===== config.mk =====
export PLATFORM = ihp-sg13g2
export DESIGN_NAME = freq_div_prog
export DESIGN_NICKNAME = d
export VERILOG_FILES = /design/src/rtl/freq_div_prog.sv
export SDC_FILE = /design/constraint.sdc
export NUM_CORES = 1
export LEC_CHECK = 0
export BUFFER_PORTS_ARGS = -buffer_cell sg13g2_buf_2
export CAP_MARGIN = 10
export CORE_AREA = 30 30 185 188
export DETAILED_ROUTE_END_ITERATION = 8
export DIE_AREA = 0 0 215 218
export PLACE_DENSITY = 0.82
export SYNTH_ARGS = -nofsm -noshare
export SYNTH_HDL_FRONTEND = slang
export SYNTH_SLANG_ARGS = --single-unit

===== constraint.sdc =====
create_clock -name clk_in -period 2.5 [get_ports clk_in]
set_input_delay 0.25 -clock clk_in [delete_from_list [all_inputs] [get_ports clk_in]]
set_output_delay 0.25 -clock clk_in [all_outputs]
set_load 0.1 [all_outputs]

===== src/rtl/freq_div_prog.sv =====
// freq_div_prog: multi-channel programmable clock divider.
// Each channel divides clk_in by a runtime-loadable integer N (2..2^CNT_W-1).
// Divisor loads are double-buffered and only take effect at a period
// boundary (counter wrap, enable restart, or while disabled), so clk_out
// never produces a runt pulse.
// Optional build macro: FREQ_DIV_ODD50_EN adds a negedge helper flop per
// channel so that odd divisors give an exact 50% duty cycle.
module freq_div_prog #(
  parameter int NUM_CH  = 4,
  parameter int CNT_W   = 8,
  parameter int DEF_DIV = 2
) (
  input  logic                      clk_in,
  input  logic                      rst_n,
  input  logic [NUM_CH-1:0]         en,
  input  logic [NUM_CH*CNT_W-1:0]   div_val,
  input  logic [NUM_CH-1:0]         div_load,
  output logic [NUM_CH-1:0]         clk_out,
  output logic [NUM_CH-1:0]         tick,
  output logic [NUM_CH-1:0]         upd_pending
);

  localparam logic [CNT_W-1:0] DEF_VAL = CNT_W'(DEF_DIV);
  localparam logic [CNT_W-1:0] MIN_VAL = CNT_W'(2);
  localparam logic [CNT_W-1:0] ONE_VAL = CNT_W'(1);

  // Divisors below 2 cannot produce a clock, so they are raised to 2.
  function automatic logic [CNT_W-1:0] clamp_div(input logic [CNT_W-1:0] v);
    logic [CNT_W-1:0] res;
    if (v < MIN_VAL) begin
      res = MIN_VAL;
    end else begin
      res = v;
    end
    return res;
  endfunction

  for (genvar k = 0; k < NUM_CH; k++) begin : g_ch
    logic [CNT_W-1:0] r_cnt;
    logic [CNT_W-1:0] r_active;
    logic [CNT_W-1:0] r_shadow;
    logic             r_pending;
    logic             r_run;
    logic             r_out_pos;
    logic             r_tick;

    logic [CNT_W-1:0] w_ld_val;
    logic [CNT_W-1:0] w_cnt_nxt;
    logic [CNT_W-1:0] w_act_nxt;
    logic [CNT_W-1:0] w_shd_nxt;
    logic             w_pend_nxt;
    logic             w_pos_nxt;
    logic             w_tick_nxt;
    logic             w_wrap;
    logic             w_start;

    assign w_ld_val = clamp_div(div_val[k*CNT_W +: CNT_W]);

    // Next-state logic: counting, boundary detection and divisor hand-over.
    always_comb begin
      w_cnt_nxt  = r_cnt;
      w_act_nxt  = r_active;
      w_shd_nxt  = r_shadow;
      w_pend_nxt = r_pending;
      w_pos_nxt  = 1'b0;
      w_tick_nxt = 1'b0;
      w_start    = 1'b0;
      w_wrap     = 1'b0;
      if (!en[k]) begin
        // Disabled: park the counter; any load or waiting update applies now.
        w_cnt_nxt  = '0;
        w_pend_nxt = 1'b0;
        if (div_load[k]) begin
          w_act_nxt = w_ld_val;
          w_shd_nxt = w_ld_val;
        end else if (r_pending) begin
          w_act_nxt = r_shadow;
        end else begin
          w_act_nxt = r_active;
        end
      end else begin
        // First enabled edge restarts the period; otherwise wrap at N-1.
        w_start = ~r_run;
        w_wrap  = r_run & (r_cnt >= (r_active - ONE_VAL));
        if (w_start || w_wrap) begin
          w_cnt_nxt  = '0;
          w_pend_nxt = 1'b0;
          if (div_load[k]) begin
            w_act_nxt = w_ld_val;
            w_shd_nxt = w_ld_val;
          end else if (r_pending) begin
            w_act_nxt = r_shadow;
          end else begin
            w_act_nxt = r_active;
          end
        end else begin
          w_cnt_nxt = r_cnt + ONE_VAL;
          if (div_load[k]) begin
            w_shd_nxt  = w_ld_val;
            w_pend_nxt = 1'b1;
          end else begin
            w_shd_nxt  = r_shadow;
          end
        end
        w_tick_nxt = w_wrap;
        // Half-period uses the divisor that governs the upcoming period.
        w_pos_nxt  = (w_cnt_nxt < (w_act_nxt >> 1));
      end
    end

    // Channel state registers.
    always_ff @(posedge clk_in or negedge rst_n) begin
      if (!rst_n) begin
        r_cnt     <= '0;
        r_active  <= DEF_VAL;
        r_shadow  <= DEF_VAL;
        r_pending <= 1'b0;
        r_run     <= 1'b0;
        r_out_pos <= 1'b0;
        r_tick    <= 1'b0;
      end else begin
        r_cnt     <= w_cnt_nxt;
        r_active  <= w_act_nxt;
        r_shadow  <= w_shd_nxt;
        r_pending <= w_pend_nxt;
        r_run     <= en[k];
        r_out_pos <= w_pos_nxt;
        r_tick    <= w_tick_nxt;
      end
    end

    assign tick[k]        = r_tick;
    assign upd_pending[k] = r_pending;

`ifdef FREQ_DIV_ODD50_EN
    logic r_out_neg;

    // Half-cycle delayed copy of the output, only kept for odd divisors.
    always_ff @(negedge clk_in or negedge rst_n) begin
      if (!rst_n) begin
        r_out_neg <= 1'b0;
      end else begin
        r_out_neg <= r_out_pos & r_active[0];
      end
    end

    assign clk_out[k] = r_out_pos | r_out_neg;
`else
    assign clk_out[k] = r_out_pos;
`endif
  end

endmodule

Word-level counts from Yosys, hierarchy flattened
Index checks and enable logic that the tools add are counted.
{"block": "totals", "register_bits": 112, "in_bits": 42, "output_inout_bits": 12, "word_cells": 128}
{"block": "classes", "n_addsub": 8, "order_cmp": 12, "eq_ne": 8, "muxes": 56, "n_bitwise": 8, "reduce_logical": 4}
{"op": "$mux W8", "n": 36}
{"op": "$add A8 B1 Y8 const B", "n": 4}
{"op": "$ge A8 B8 Y1", "n": 4}
{"op": "$lt A8 B2 Y1 const B", "n": 4}
{"op": "$lt A8 B7 Y1", "n": 4}
{"op": "$sub A8 B1 Y8 const B", "n": 4}
{"op": "$mux W1", "n": 20}
{"op": "$ne A3 B1 Y1 const B", "n": 4}
{"op": "$ne A2 B1 Y1 const B", "n": 4}
{"op": "$and A1 B1 Y1", "n": 4}
{"op": "$logic_or A1 B1 Y1", "n": 4}
{"op": "$not A1 Y1", "n": 4}

Depth between registers and ports, before layout
Gate-level depths: netlist of run 1.
{"block": "depth", "depth_word": 8, "depth_mapped": 16, "ltp_nobuf": 11}

Least setup slack after synthesis of run 1
No wires, ideal clock.
{"block": "synth_path", "kind": "register to register", "from": "register g_ch[3].r_cnt[0]", "to": "register g_ch[3].r_out_pos", "setup_ns": 0.122, "arrival_ns": 1.739, "t_required_ns": 2.378, "setup_slack_ns": 0.639, "path_stages_with_launch": 17, "period_less_slack_ns": 1.861, "cell_sequence": "dfrbpq_1 > buf_16 > and2_2 > buf_8 > a21o_2 > a21oi_1 > a22oi_1 > buf_4 > a221oi_1 > o21ai_1 > nand3_1 > o21ai_1 > and4_1 > buf_8 > buf_16 > nand2b_1 > mux2_1"}
{"block": "synth_between", "elab_chain_cells": 7}
{"element": "start: declaration", "line": "39", "source": "logic [CNT_W-1:0] r_cnt;"}
{"element": "start signal: assignment", "line": "122", "source": "r_cnt <= w_cnt_nxt;"}
{"element": "$ge A8 B8 Y1", "line": "84", "source": "w_wrap = r_run & (r_cnt >= (r_active - ONE_VAL));"}
{"element": "$and A1 B1 Y1", "line": "84"}
{"element": "$logic_or A1 B1 Y1", "line": "85", "source": "if (w_start || w_wrap) begin"}
{"element": "$mux W8", "line": "85"}
{"element": "$mux W8", "line": "69", "source": "if (!en[k]) begin"}
{"element": "$lt A8 B7 Y1 (*)", "line": "107", "source": "w_pos_nxt = (w_cnt_nxt < (w_act_nxt >> 1));"}
{"element": "$mux W1 (*)", "line": "69"}
{"element": "net g_ch[3].w_pos_nxt", "line": "52", "source": "logic w_pos_nxt;"}
{"element": "end signal: assignment", "line": "127", "source": "r_out_pos <= w_pos_nxt;"}
{"element": "end: declaration", "line": "44", "source": "logic r_out_pos;"}
The timed path passes the listed nets; every way through them passes the cells marked *. The select of a mux whose other input is x is not followed.
A chain may end at the register's enable or synchronous reset.

Worst setup path in the final report of run 1
{"block": "layout_path", "from": "register g_ch[3].r_active[2]", "to": "register g_ch[3].r_active[2]"}
{"block": "layout_between", "elab_chain_cells": 7}
{"element": "start: declaration", "line": "40", "source": "logic [CNT_W-1:0] r_active;"}
{"element": "start signal: assignment", "line": "123", "source": "r_active <= w_act_nxt;"}
{"element": "$sub A8 B1 Y8", "line": "84"}
{"element": "$ge A8 B8 Y1", "line": "84"}
{"element": "$and A1 B1 Y1", "line": "84"}
{"element": "$logic_or A1 B1 Y1", "line": "85"}
{"element": "$mux W8", "line": "85"}
{"element": "$mux W8", "line": "69"}
{"element": "$mux W8 (*)", "line": "69"}
Every way passes the cells marked *; elsewhere a longest branch is shown, timed or not. The select of a mux whose other input is x is not followed.

==> key figures, run 1 <==
Run
  • Max-cap violations: 0

Floorplan
  • # rows: roughly 40
  • Core box area: 24000 sq um
  • Die ar.: 46900 sq um
  • Num ports: 54
  • TAP cells: 0
  • Die Span X: ~220 microns
  • Die height: 218 microns
  • Starting Density: 56.8%

Clocking
  • Clk slew on worst S/H paths: 0.03 ns
  • Hold Buf Count CTS: 0
  • Post-CTS Setup Inserts: 0
  • CTS buffer count: 17
  • Clock Sinks: 112
  • Root Driver: buf_8
  • Bufs on Longest Clock Path: 2
  • Post-cts sizing count: 0
  • Worst-skew pair later-pin latency: 0.30 ns
  • H-tree levels: 4
  • CTS tree: done

STA
  • Hold Vio Cnt, Final: 0
  • Peak Freq: between 0.4 and 0.5 GHz
  • Minimum clock period: 2.21 ns
  • Final period utilization: around nine tenths
  • Actual slew at the worst max-slew pin: around 0.38 ns
  • Setup violators final: 0
  • Slew Limit Fails: 0
  • Final TNS setup: 0 ns
  • Max-slew headroom: between 80 and 90%
  • Max-fanout violation count: 1
  • Final Skew: 0.00375 ns
  • RSZ-0062 raised after global routing: false

Route
  • DRT iter0 DRCs: slightly below 400
  • Metal4 wire length: 1.00 mm
  • Post-Route WL: 22.9 mm
  • Total vias in the final route: 6507
  • Metal3 routed WL: 9.80 mm
  • DR vias/cell: 6.61
  • Post-route ant nets: 0
  • Wire per inst: 23.2 microns
  • Metal2 wire length: 12.1 mm
  • DRT Pass-1 Iters: 5
  • Residual DRC: 0

Setup path
  • Crit Path Class: reg -> reg
  • CP max-delay cell: a22oi_1
  • Crit path top cell by count: o21ai_1
  • CP Launch Type: register
  • CP Max Fanout: 8
  • Crit. End Element: register
  • Slowest stage delay, CP: 0.20 ns
  • Cells on worst reg2reg path: 13
  • Crit path DAT: 2.37 ns
  • CP Cell Sequence: buf_1 -> nand2b_1 -> o21ai_1 -> o21ai_1 -> a22oi_1 -> a221oi_1 -> o21ai_1 -> nand3_1 -> o21ai_1 -> and4_1 -> buf_1 -> nor2_2 -> a221oi_1
  • CP required: around 2.7 ns

Pwr
  • IR drop worst, VDD: around 6300 uV
  • Pwr per Cell Area: approximately 330 nW/um^2
  • Leakage Power: just under 0.7 uW

Global routing
  • GRT overflow: 0
  • Tot GR Track Use: 6.51%
  • Largest net degree at the start of global routing: 17
  • First-pass GRT wire length: 37.2 mm
  • Number of global-route vias before repair: approximately 6400
  • Initial antenna violation count: 0

Placed design
  • Final Wtd Congestion: 0.518
  • Post-DP HPWL: 17.6 mm
  • Dpl cell area: 13500 sq um
  • Number of port buffers: 53

Finish
  • Multi-input logic area: 6670 sq um
  • Area grow syn2layout: 4.43%
  • Diodes inserted: 0
  • Layout cell share with drive strength beyond 1: 8.73%
  • # nets final: 1029
  • Sequential Area: 5490 sq um
  • Finished Cell Area: 14200 sq um
  • Fillers: 1295

Synth
  • Mapped Avg Cell Area: 14.2 sq um
  • Mapped Area: about 14000 sq um
  • Number of synthesis warnings: 1
  • Seq/Total Area, Yosys: between 40% and 50%
  • Synth unique cells: 38
  • Syn nets: ~1000
  • Top_reg_cell synth: dfrbpq_1
  • Post-Synthesis Cells: 957
  • Synth Register Bits: 112

Worst hold path
  • HP Class: in -> reg
  • Hold Path Depth: 1

Status
  • Violated checks: max-fanout violations
  • Status: complete, but fails checks
## worst max-delay path: cells and delay by family (launching register included)
kind / cells / cell delay (ns)
compound gates: 7 / 0.98
flops: 1 / 0.17
buf+inv: 2 / 0.32
simple gates: 4 / 0.60
## report_power, final
| part | internal [uW] | switching, uW |
|---|---|---|
| Combinational | 226 | 336 |
| Clock | 958 | 492 |
| Sequential | 2560 | 94.2 |
## flip-flops by register name, summed over array words and instances, names as in the netlist
signal          cells
g_ch.r_pending      4
g_ch.r_shadow      32
g_ch.r_active      32
g_ch.r_out_pos      4
g_ch.r_tick         4
g_ch.r_cnt         32
g_ch.r_run          4
## metrics by stage
step / instances / worst slack [ns] / hold WS [ns] / utilization [%] / power [uW]
after floorplan: 957 / 0.639 / 0.257 / - / 3110
after global routing: 985 / 0.0830 / 0.0252 / 59.3 / 4840
after detailed placement: 968 / 0.350 / 0.272 / 56.2 / 3230
after CTS: 985 / 0.332 / 0.0365 / 59.3 / 4700
after global placement: 968 / 0.444 / 0.268 / 56.2 / 3210
final: 985 / 0.292 / 0.0569 / 59.3 / 4670
## final timing paths
check | start | end | slack (ns)
worst max register to register | g_ch[3].r_active[2] | g_ch[3].r_active[2] | 0.29
worst min register to register | g_ch[0].r_run | g_ch[0].r_tick | 0.28
worst min-delay path | en[2] | g_ch[2].r_run | 0.06
worst max-delay path | g_ch[3].r_active[2] | g_ch[3].r_active[2] | 0.29
min in group asynchronous | rst_n | g_ch[3].r_shadow[1] | 0.21
max in group asynchronous | rst_n | g_ch[2].r_shadow[5] | 1.56
## final cells by class
cell class              count  area share (%)
inverters                  75            2.89
flip-flops and latches    112            38.6
multi-input cells         671            46.9
repair buffers            110            6.31
clock buffers              17            5.27
## cells by family after synthesis
family | Yosys count | share of synthesized area (%)
multiplexers | 27 | 3.60
XOR/XNOR | 29 | 3.09
AND/OR/NAND/NOR | 349 | 22.4
flip-flops | 112 | 40.3
buffers and inverters | 174 | 10.7
AO/OA/AOI/OAI | 266 | 19.9
## routing by layer
layer	vias to the layer above	GRT usage, %	part of all wire, %
Metal5	-	0	0.044
Metal4	5	0.0553	4.4
Metal3	187	10.1	43
Metal2	2919	16.5	53
Metal1	3396	-	-
## cell usage in the layout (no fill, tap or decap), types with 2 or more instances in the layout
| master | instances |
|---|---|
| a21oi_1 | 52 |
| a22oi_1 | 48 |
| nand3b_1 | 6 |
| xor2_1 | 8 |
| buf_2 | 54 |
| o21ai_1 | 123 |
| dfrbpq_1 | 112 |
| mux2_1 | 27 |
| nand2b_2 | 4 |
| xnor2_1 | 21 |
| a221oi_1 | 25 |
| nand4_1 | 10 |
| nand3_1 | 28 |
| buf_16 | 16 |
| a21o_1 | 16 |
| nand2b_1 | 42 |
| nand2_1 | 78 |
| nor4_1 | 11 |
| and2_1 | 21 |
| inv_1 | 74 |
| or2_1 | 11 |
| buf_1 | 56 |
| nor4_2 | 2 |
| nor2b_1 | 20 |
| nor2_1 | 76 |
| and3_1 | 5 |
| nor3_1 | 24 |
| or3_1 | 4 |
| nor2_2 | 3 |
## cells in the mapped netlist, types with 25 or more instances
cell type / instances / share of area (%)
a21oi_1: 52 / 3.5
a221oi_1: 25 / 2.7
a22oi_1: 48 / 3.8
buf_1: 63 / 3.4
dfrbpq_1: 112 / 40
inv_1: 74 / 3.0
mux2_1: 27 / 3.6
nand2_1: 78 / 4.2
nand2b_1: 42 / 2.8
nand3_1: 28 / 1.9
nor2_1: 76 / 4.1
o21ai_1: 123 / 8.2
No activity file was read; power rests on OpenSTA's default activity.
==> inputs of run 2 (changes only) <==
--- a/config.mk
+++ b/config.mk
@@ -7,9 +7,9 @@
 export LEC_CHECK = 0
 export BUFFER_PORTS_ARGS = -buffer_cell sg13g2_buf_2
 export CAP_MARGIN = 10
-export CORE_AREA = 30 30 185 188
+export CORE_AREA = 30 30 157 222
 export DETAILED_ROUTE_END_ITERATION = 8
-export DIE_AREA = 0 0 215 218
+export DIE_AREA = 0 0 187 252
 export PLACE_DENSITY = 0.82
 export SYNTH_ARGS = -nofsm -noshare
 export SYNTH_HDL_FRONTEND = slang
==> run 2 against run 1 <==
  * The run still ends with max-fanout violations unresolved
  * Design area shrank 0.19%
  * Flip-flop and latch count is the same
  * Setup slack gained 0.014 ns
  * Sequential power is essentially flat
  * Routed wire length grew 0.80%
  * Via count shrank 0.49%
  * Clock skew grew 0.0056 ns
  * Die area grew 0.54%
  * Global-route usage grew 0.083 points
  * Critical path depth is the same
==> key figures, run 2 (synthesized netlist as in run 1, its figures left out) <==
Setup path
  • Stages on worst setup path: 13
  • CP max-delay cell: and4_1
  • Reg2reg start: g_ch[3].r_active[2]
  • Slowest stage delay, CP: 0.25 ns
  • Worst r2r dst: g_ch[3].r_active[0]
  • Buf+Inv Stages, Crit Path: 2
  • Crit Path Class: reg -> reg
  • CP Max Fanout: 8
  • Crit path DAT: 2.36 ns
  • CP Launch Type: register
  • Cells on worst reg2reg path: 13
  • Crit. End Element: register
  • CP required: 2.67 ns
  • Critical path origin: g_ch[3].r_active[2]
  • Critical Path Sink: g_ch[3].r_active[0]
  • Reg2reg setup slack: 0.31 ns
  • CP Cell Sequence: buf_1 -> nor2_2 -> a221oi_1 -> a21oi_1 -> a22oi_1 -> a221oi_1 -> o21ai_1 -> nand3_1 -> o21ai_1 -> and4_1 -> buf_1 -> mux2_1 -> nand4_1
  • Delay-heaviest family, CP: compound AO/OA/AOI/OAI gates

STA
  • Final period utilization: 87.7%
  • Final Skew: 0.00937 ns
  • Minimum clock period: between 2 and 2.5 ns
  • Peak Freq: between 0.4 and 0.5 GHz
  • Max-slew headroom: around 85%
  • Hold Vio Cnt, Final: 0
  • Slew Limit Fails: 0
  • RSZ-0062 raised after global routing: false
  • Setup violators final: 0
  • Max-fanout violation count: 1
  • Actual slew at the worst max-slew pin: 0.387 ns
  • Final TNS setup: 0 ns
  • Setup ws final: 0.306 ns

Pwr
  • Sequential share of power: about 57%
  • Clock power frac: 31.2%
  • Sw Share: 19.9%
  • Internal power: 3740 uW
  • Final Power: ~4700 uW
  • Pwr per Cell Area: about 330 nW/um^2
  • IR drop worst, VDD: 10500 uV
  • Switch Pwr: 928 uW
  • Combinational share of power: 12.0%
  • Leakage Power: slightly below 0.7 uW

Floorplan
  • Die height: approximately 250 microns
  • Die ar.: 47100 sq um
  • Core box area: 24000 sq um
  • # rows: 50
  • Starting Density: 56.8%
  • Die Span X: around 190 microns
  • Num ports: 54
  • TAP cells: 0

Route
  • Post-Route WL: 23.1 mm
  • Total vias in the final route: 6475
  • Residual DRC: 0
  • DR vias/cell: 6.60
  • Wire per inst: 23.5 microns
  • Metal3 routed WL: 8.62 mm
  • Metal2 wire length: ~14 mm
  • Post-route ant nets: 0
  • DRT iter0 DRCs: 528
  • DRT Pass-1 Iters: 4
  • Metal4 wire length: 873 microns

Finish
  • Diodes inserted: 0
  • # nets final: a little over 1000
  • Final core utilization: 59.2%
  • Biggest regs: g_ch.r_active x32, g_ch.r_cnt x32, g_ch.r_shadow x32
  • Layout cell share with drive strength beyond 1: 8.87%
  • Area grow syn2layout: 4.23%
  • Commonest non-fill, non-tap cell in the layout: o21ai_1
  • Non-filler cells in the finished layout: 981
  • Most frequent cells in the layout: 123 x o21ai_1, 112 x dfrbpq_1, 78 x nand2_1

Placed design
  • Placed cell count: 964
  • Final Wtd Congestion: 0.494
  • Post-DP HPWL: 17.8 mm
  • Number of port buffers: 53
  • Dpl ws: 0.353 ns

Status
  • Violated checks: max-fanout violations
  • Status: complete, but fails checks

Clocking
  • CTS buffer count: 17
  • Clock Sinks: approximately 110
  • Worst-skew pair later-pin latency: approximately 0.30 ns
  • Bufs on Longest Clock Path: 2
  • Post-cts sizing count: 0
  • H-tree levels: 4
  • Root Driver: buf_8
  • Post-CTS Setup Inserts: 0
  • Clk slew on worst S/H paths: roughly 0.03 ns
  • CTS tree: done
  • Hold Buf Count CTS: 0

Global routing
  • Number of global-route vias before repair: 6090
  • Largest net degree at the start of global routing: 17
  • Metal3 GRT Util: ~8.8%
  • Initial antenna violation count: 0
  • Metal4 Track Usage GR: 0%
  • GRT overflow: 0
  • Tot GR Track Use: between 6 and 7%
  • First-pass GRT wire length: 37.5 mm
  • Busiest grt layer: Metal2
  • Metal2 Track Usage GR: 18.4%

Worst hold path
  • HP Class: in -> reg

Run
  • Max-cap violations: 0
-- run 2: how the worst min path moves through the flow --
| stage | startpoint | depth (start not counted) | to | slack (ns) |
|---|---|---|---|---|
| 3_5_place_dp | g_ch[2].r_run | 2 | g_ch[2].r_tick | 0.28 |
| 5_1_grt | en[3] | 1 | g_ch[3].r_run | 0.02 |
| 3_3_place_gp | g_ch[0].r_run | 2 | g_ch[0].r_tick | 0.27 |
| 2_1_floorplan | g_ch[2].r_run | 2 | g_ch[2].r_tick | 0.26 |
| 4_1_cts | en[1] | 1 | g_ch[1].r_run | 0.03 |
| 6_report | en[1] | 1 | g_ch[1].r_run | 0.06 |
-- run 2: per-layer routing --
metal / share of wire [%] / up-vias
Metal4: 3.8 / 0
Metal5: 0 / -
Metal2: 59 / 2895
Metal3: 37 / 191
Metal1: - / 3389
-- run 2: stage by stage --
stage,cell area [sq um],hold WS [ns]
finish,14200,0.0576
global route,14200,0.0183
CTS,14200,0.0346
detailed placement,13400,0.275
global placement,13400,0.272
floorplan,13600,0.257
-- run 2: worst reg2reg max path: stages (launching register included) --
cell and delay [ns]:
dfrbpq_1 0.18, buf_1 0.16, nor2_2 0.11, a221oi_1 0.18, a21oi_1 0.07, a22oi_1 0.21
a221oi_1 0.09, o21ai_1 0.14, nand3_1 0.16, o21ai_1 0.12, and4_1 0.25, buf_1 0.18
mux2_1 0.13, nand4_1 0.10
-- run 2: layout make-up --
type	instances	area (sq um)
fillers	1297	9770
multi-input cells	671	6670
flip-flops and latches	112	5490
repair buffers	106	869
clock buffers	17	749
inverters	75	410
-- run 2: power groups by stage --
stage	registers (uW)	clock network, uW	logic [uW]
global route	2670	1550	621
global placement	2670	0	539
detailed placement	2680	0	551
CTS	2660	1490	557
finish	2660	1460	559
floorplan	2610	0	498
==> inputs of run 3 (changes only) <==
--- a/config.mk
+++ b/config.mk
@@ -6,11 +6,10 @@
 export NUM_CORES = 1
 export LEC_CHECK = 0
 export BUFFER_PORTS_ARGS = -buffer_cell sg13g2_buf_2
-export CAP_MARGIN = 10
-export CORE_AREA = 30 30 157 222
+export CORE_AREA = 30 30 230 332
 export DETAILED_ROUTE_END_ITERATION = 8
-export DIE_AREA = 0 0 187 252
-export PLACE_DENSITY = 0.82
+export DIE_AREA = 0 0 260 362
+export PLACE_DENSITY = 0.42
 export SYNTH_ARGS = -nofsm -noshare
 export SYNTH_HDL_FRONTEND = slang
 export SYNTH_SLANG_ARGS = --single-unit
==> constraint.sdc (replaced) <==
create_clock -name clk_in -period 2.3 [get_ports clk_in]
set_input_delay 0.23 -clock clk_in [delete_from_list [all_inputs] [get_ports clk_in]]
set_output_delay 0.23 -clock clk_in [all_outputs]
set_load 0.1 [all_outputs]
==> run 3 against run 2 <==
  * The flow still finishes with violations (max-fanout violations)
  * Cell count increased by 1.2%
  * Total power rose by 10%
  * Routed wire length grew 20%
  * Critical endpoint unchanged
  * Critical path type unchanged
  * Largest power group unchanged
==> key figures, run 3 (synthesized netlist as in run 1, its figures left out) <==
Setup path
  • CP max-delay cell: dfrbpq_1
  • Reg2reg setup slack: between 0.2 and 0.25 ns
  • Crit path DAT: about 2.2 ns
  • Delay-heaviest family, CP: simple AND/OR/NAND/NOR gates
  • Crit Path Class: reg -> reg
  • Slowest stage delay, CP: 0.22 ns
  • Buf+Inv Stages, Crit Path: 3
  • Crit path top cell by count: o21ai_1
  • CP Launch Type: register
  • CP Cell Sequence: buf_1 -> nand2b_1 -> o21ai_1 -> o21ai_1 -> a22oi_1 -> buf_1 -> nand3_1 -> nand2_1 -> nand3_1 -> o21ai_1 -> and4_2 -> buf_2 -> mux2_1 -> nand4_1
  • Reg2reg start: g_ch[3].r_active[2]
  • Worst r2r dst: g_ch[3].r_active[0]
  • Cells on worst reg2reg path: 14
  • Crit. End Element: register
  • CP required: between 2 and 2.5 ns
  • CP Max Fanout: 7

Route
  • DRT Pass-1 Iters: 4
  • Top layer in use: Metal4
  • DR vias/cell: 6.37
  • DRT iter0 DRCs: roughly 270
  • Residual DRC: 0
  • Total vias in the final route: 6323
  • Metal3 routed WL: 11.6 mm
  • Wire per inst: 27.8 microns
  • Post-Route WL: between 20 and 30 mm
  • Metal2 wire length: 15.5 mm
  • Post-route ant nets: 0
  • Metal4 wire length: 523 microns

Finish
  • Biggest regs: g_ch.r_active x32, g_ch.r_cnt x32, g_ch.r_shadow x32
  • Non-filler cells in the finished layout: 993
  • Finished Cell Area: 14300 sq um
  • Area grow syn2layout: 5.09%
  • Most frequent cells in the layout: 123 x o21ai_1, 112 x dfrbpq_1, 78 x nand2_1
  • Layout cell share with drive strength beyond 1: under 10%
  • Diodes inserted: 0
  • Commonest non-fill, non-tap cell in the layout: o21ai_1
  • # nets final: about 1000

Floorplan
  • Die ar.: 94100 sq um
  • Starting Density: 22.8%
  • # rows: a little under 80
  • Die height: 362 microns
  • Num ports: 54
  • Core box area: about 60000 sq um
  • TAP cells: 0
  • Die Span X: 260 microns

STA
  • Final TNS setup: 0 ns
  • Actual slew at the worst max-slew pin: 0.413 ns
  • Peak Freq: 0.481 GHz
  • RSZ-0062 raised after global routing: false
  • Hold Vio Cnt, Final: 0
  • Max-fanout violation count: 1
  • Minimum clock period: between 2 and 2.5 ns
  • Max-slew headroom: 83.5%
  • Slew Limit Fails: 0
  • Final Skew: 0.00322 ns
  • Setup violators final: 0
  • Final period utilization: 90.4%

Worst hold path
  • Hold Startpoint: en[2]
  • HP Class: in -> reg
  • Hold Path Depth: 1
  • Hold path endpoint: g_ch[2].r_run

Clocking
  • Clk slew on worst S/H paths: 0.03 ns
  • Bufs on Longest Clock Path: 2
  • H-tree levels: 4
  • Root Driver: buf_16
  • CTS buffer count: 17
  • Worst-skew pair later-pin latency: 0.22 ns
  • Hold Buf Count CTS: 0
  • CTS tree: done
  • Clock Sinks: 112

Pwr
  • Leakage Power: 2.87 uW
  • Combinational share of power: 12.0%
  • Sw Share: 20.5%
  • Internal power: approximately 4100 uW
  • Sequential share of power: 56.1%
  • Switch Pwr: 1060 uW
  • Clock power frac: 31.9%
  • Pwr per Cell Area: between 300 and 400 nW/um^2
  • IR drop worst, VDD: 4740 uV

Global routing
  • Tot GR Track Use: 3.85%
  • Number of global-route vias before repair: 6429
  • GRT overflow: 0
  • Initial antenna violation count: 0
  • First-pass GRT wire length: 42.8 mm
  • Largest net degree at the start of global routing: 17

Placed design
  • Number of port buffers: 53
  • Placed cell count: 972
  • Dpl cell area: 13500 sq um
  • Final Wtd Congestion: 0.495
  • Post-DP HPWL: 21.9 mm

Status
  • Status: complete, but fails checks
  • Violated checks: max-fanout violations

Run
  • Max-cap violations: 0
==> run 3: cell count changes in the layout (fill, tap and decap cells not counted) <==
cell,before,now
and4_1,1,0
and4_2,0,1
buf_1,51,59
buf_16,16,17
buf_2,55,59
buf_8,1,0
==> run 3: area by class of cell <==
cell class / count / area, sq um
Inverter: 75 / 410
Sequential cell: 112 / 5490
Timing Repair Buffer: 118 / 963
Clock buffer: 17 / 771
Multi-Input combinational cell: 671 / 6670
Fill cell: 4236 / 45300
==> run 3: worst reg2reg max path, stage by stage (launching register included) <==
cell and delay (ns):
dfrbpq_1 0.22, buf_1 0.12, nand2b_1 0.11, o21ai_1 0.10, o21ai_1 0.08, a22oi_1 0.20, buf_1 0.13, nand3_1 0.08
nand2_1 0.07, nand3_1 0.14, o21ai_1 0.12, and4_2 0.22, buf_2 0.13, mux2_1 0.11, nand4_1 0.11
==> run 3: worst max path at each step <==
stage,startpoint,end,slack (ns),depth (start not counted)
2_1_floorplan,g_ch[3].r_cnt[0],g_ch[3].r_out_pos,0.44,16
3_3_place_gp,g_ch[3].r_active[2],g_ch[3].r_active[0],0.16,13
3_5_place_dp,g_ch[3].r_active[2],g_ch[3].r_active[0],0.14,13
4_1_cts,g_ch[3].r_active[2],g_ch[3].r_active[0],0.11,13
5_1_grt,g_ch[3].r_active[2],g_ch[3].r_active[0],0.01,14
6_report,g_ch[3].r_active[2],g_ch[3].r_active[0],0.22,14
==> run 3: repair_timing <==
item                                   4_1_cts  5_1_grt
setup endpoints to repair                    0        6
resized for setup                            0        2
setup buffers                                0        4
endpoints found under the hold margin        0        0
==> run 3: per-layer routing <==
metal	up-vias	global-route usage, %
Metal1	3430	-
Metal2	2808	10.1
Metal3	85	5.78
Metal4	0	0.0226
Metal5	-	0
==> run 3: power groups by stage <==
stage	Clock, uW	Combinational (uW)	Sequential, uW
after floorplan	0	542	2840
after global placement	0	621	2920
after detailed placement	0	621	2920
after CTS	1700	625	2890
after global routing	1770	695	2910
final	1650	618	2890
==> run 3: stage by stage <==
step | total power (uW) | setup slack, ns | util (%) | hold WS [ns]
2_1_floorplan | 3380 | 0.439 | - | 0.257
3_3_place_gp | 3540 | 0.163 | 22.6 | 0.276
3_5_place_dp | 3540 | 0.136 | 22.6 | 0.269
4_1_cts | 5220 | 0.109 | 23.9 | 0.0848
5_1_grt | 5370 | 0.0104 | 24.0 | 0.0760
6_report | 5160 | 0.221 | 24.0 | 0.116
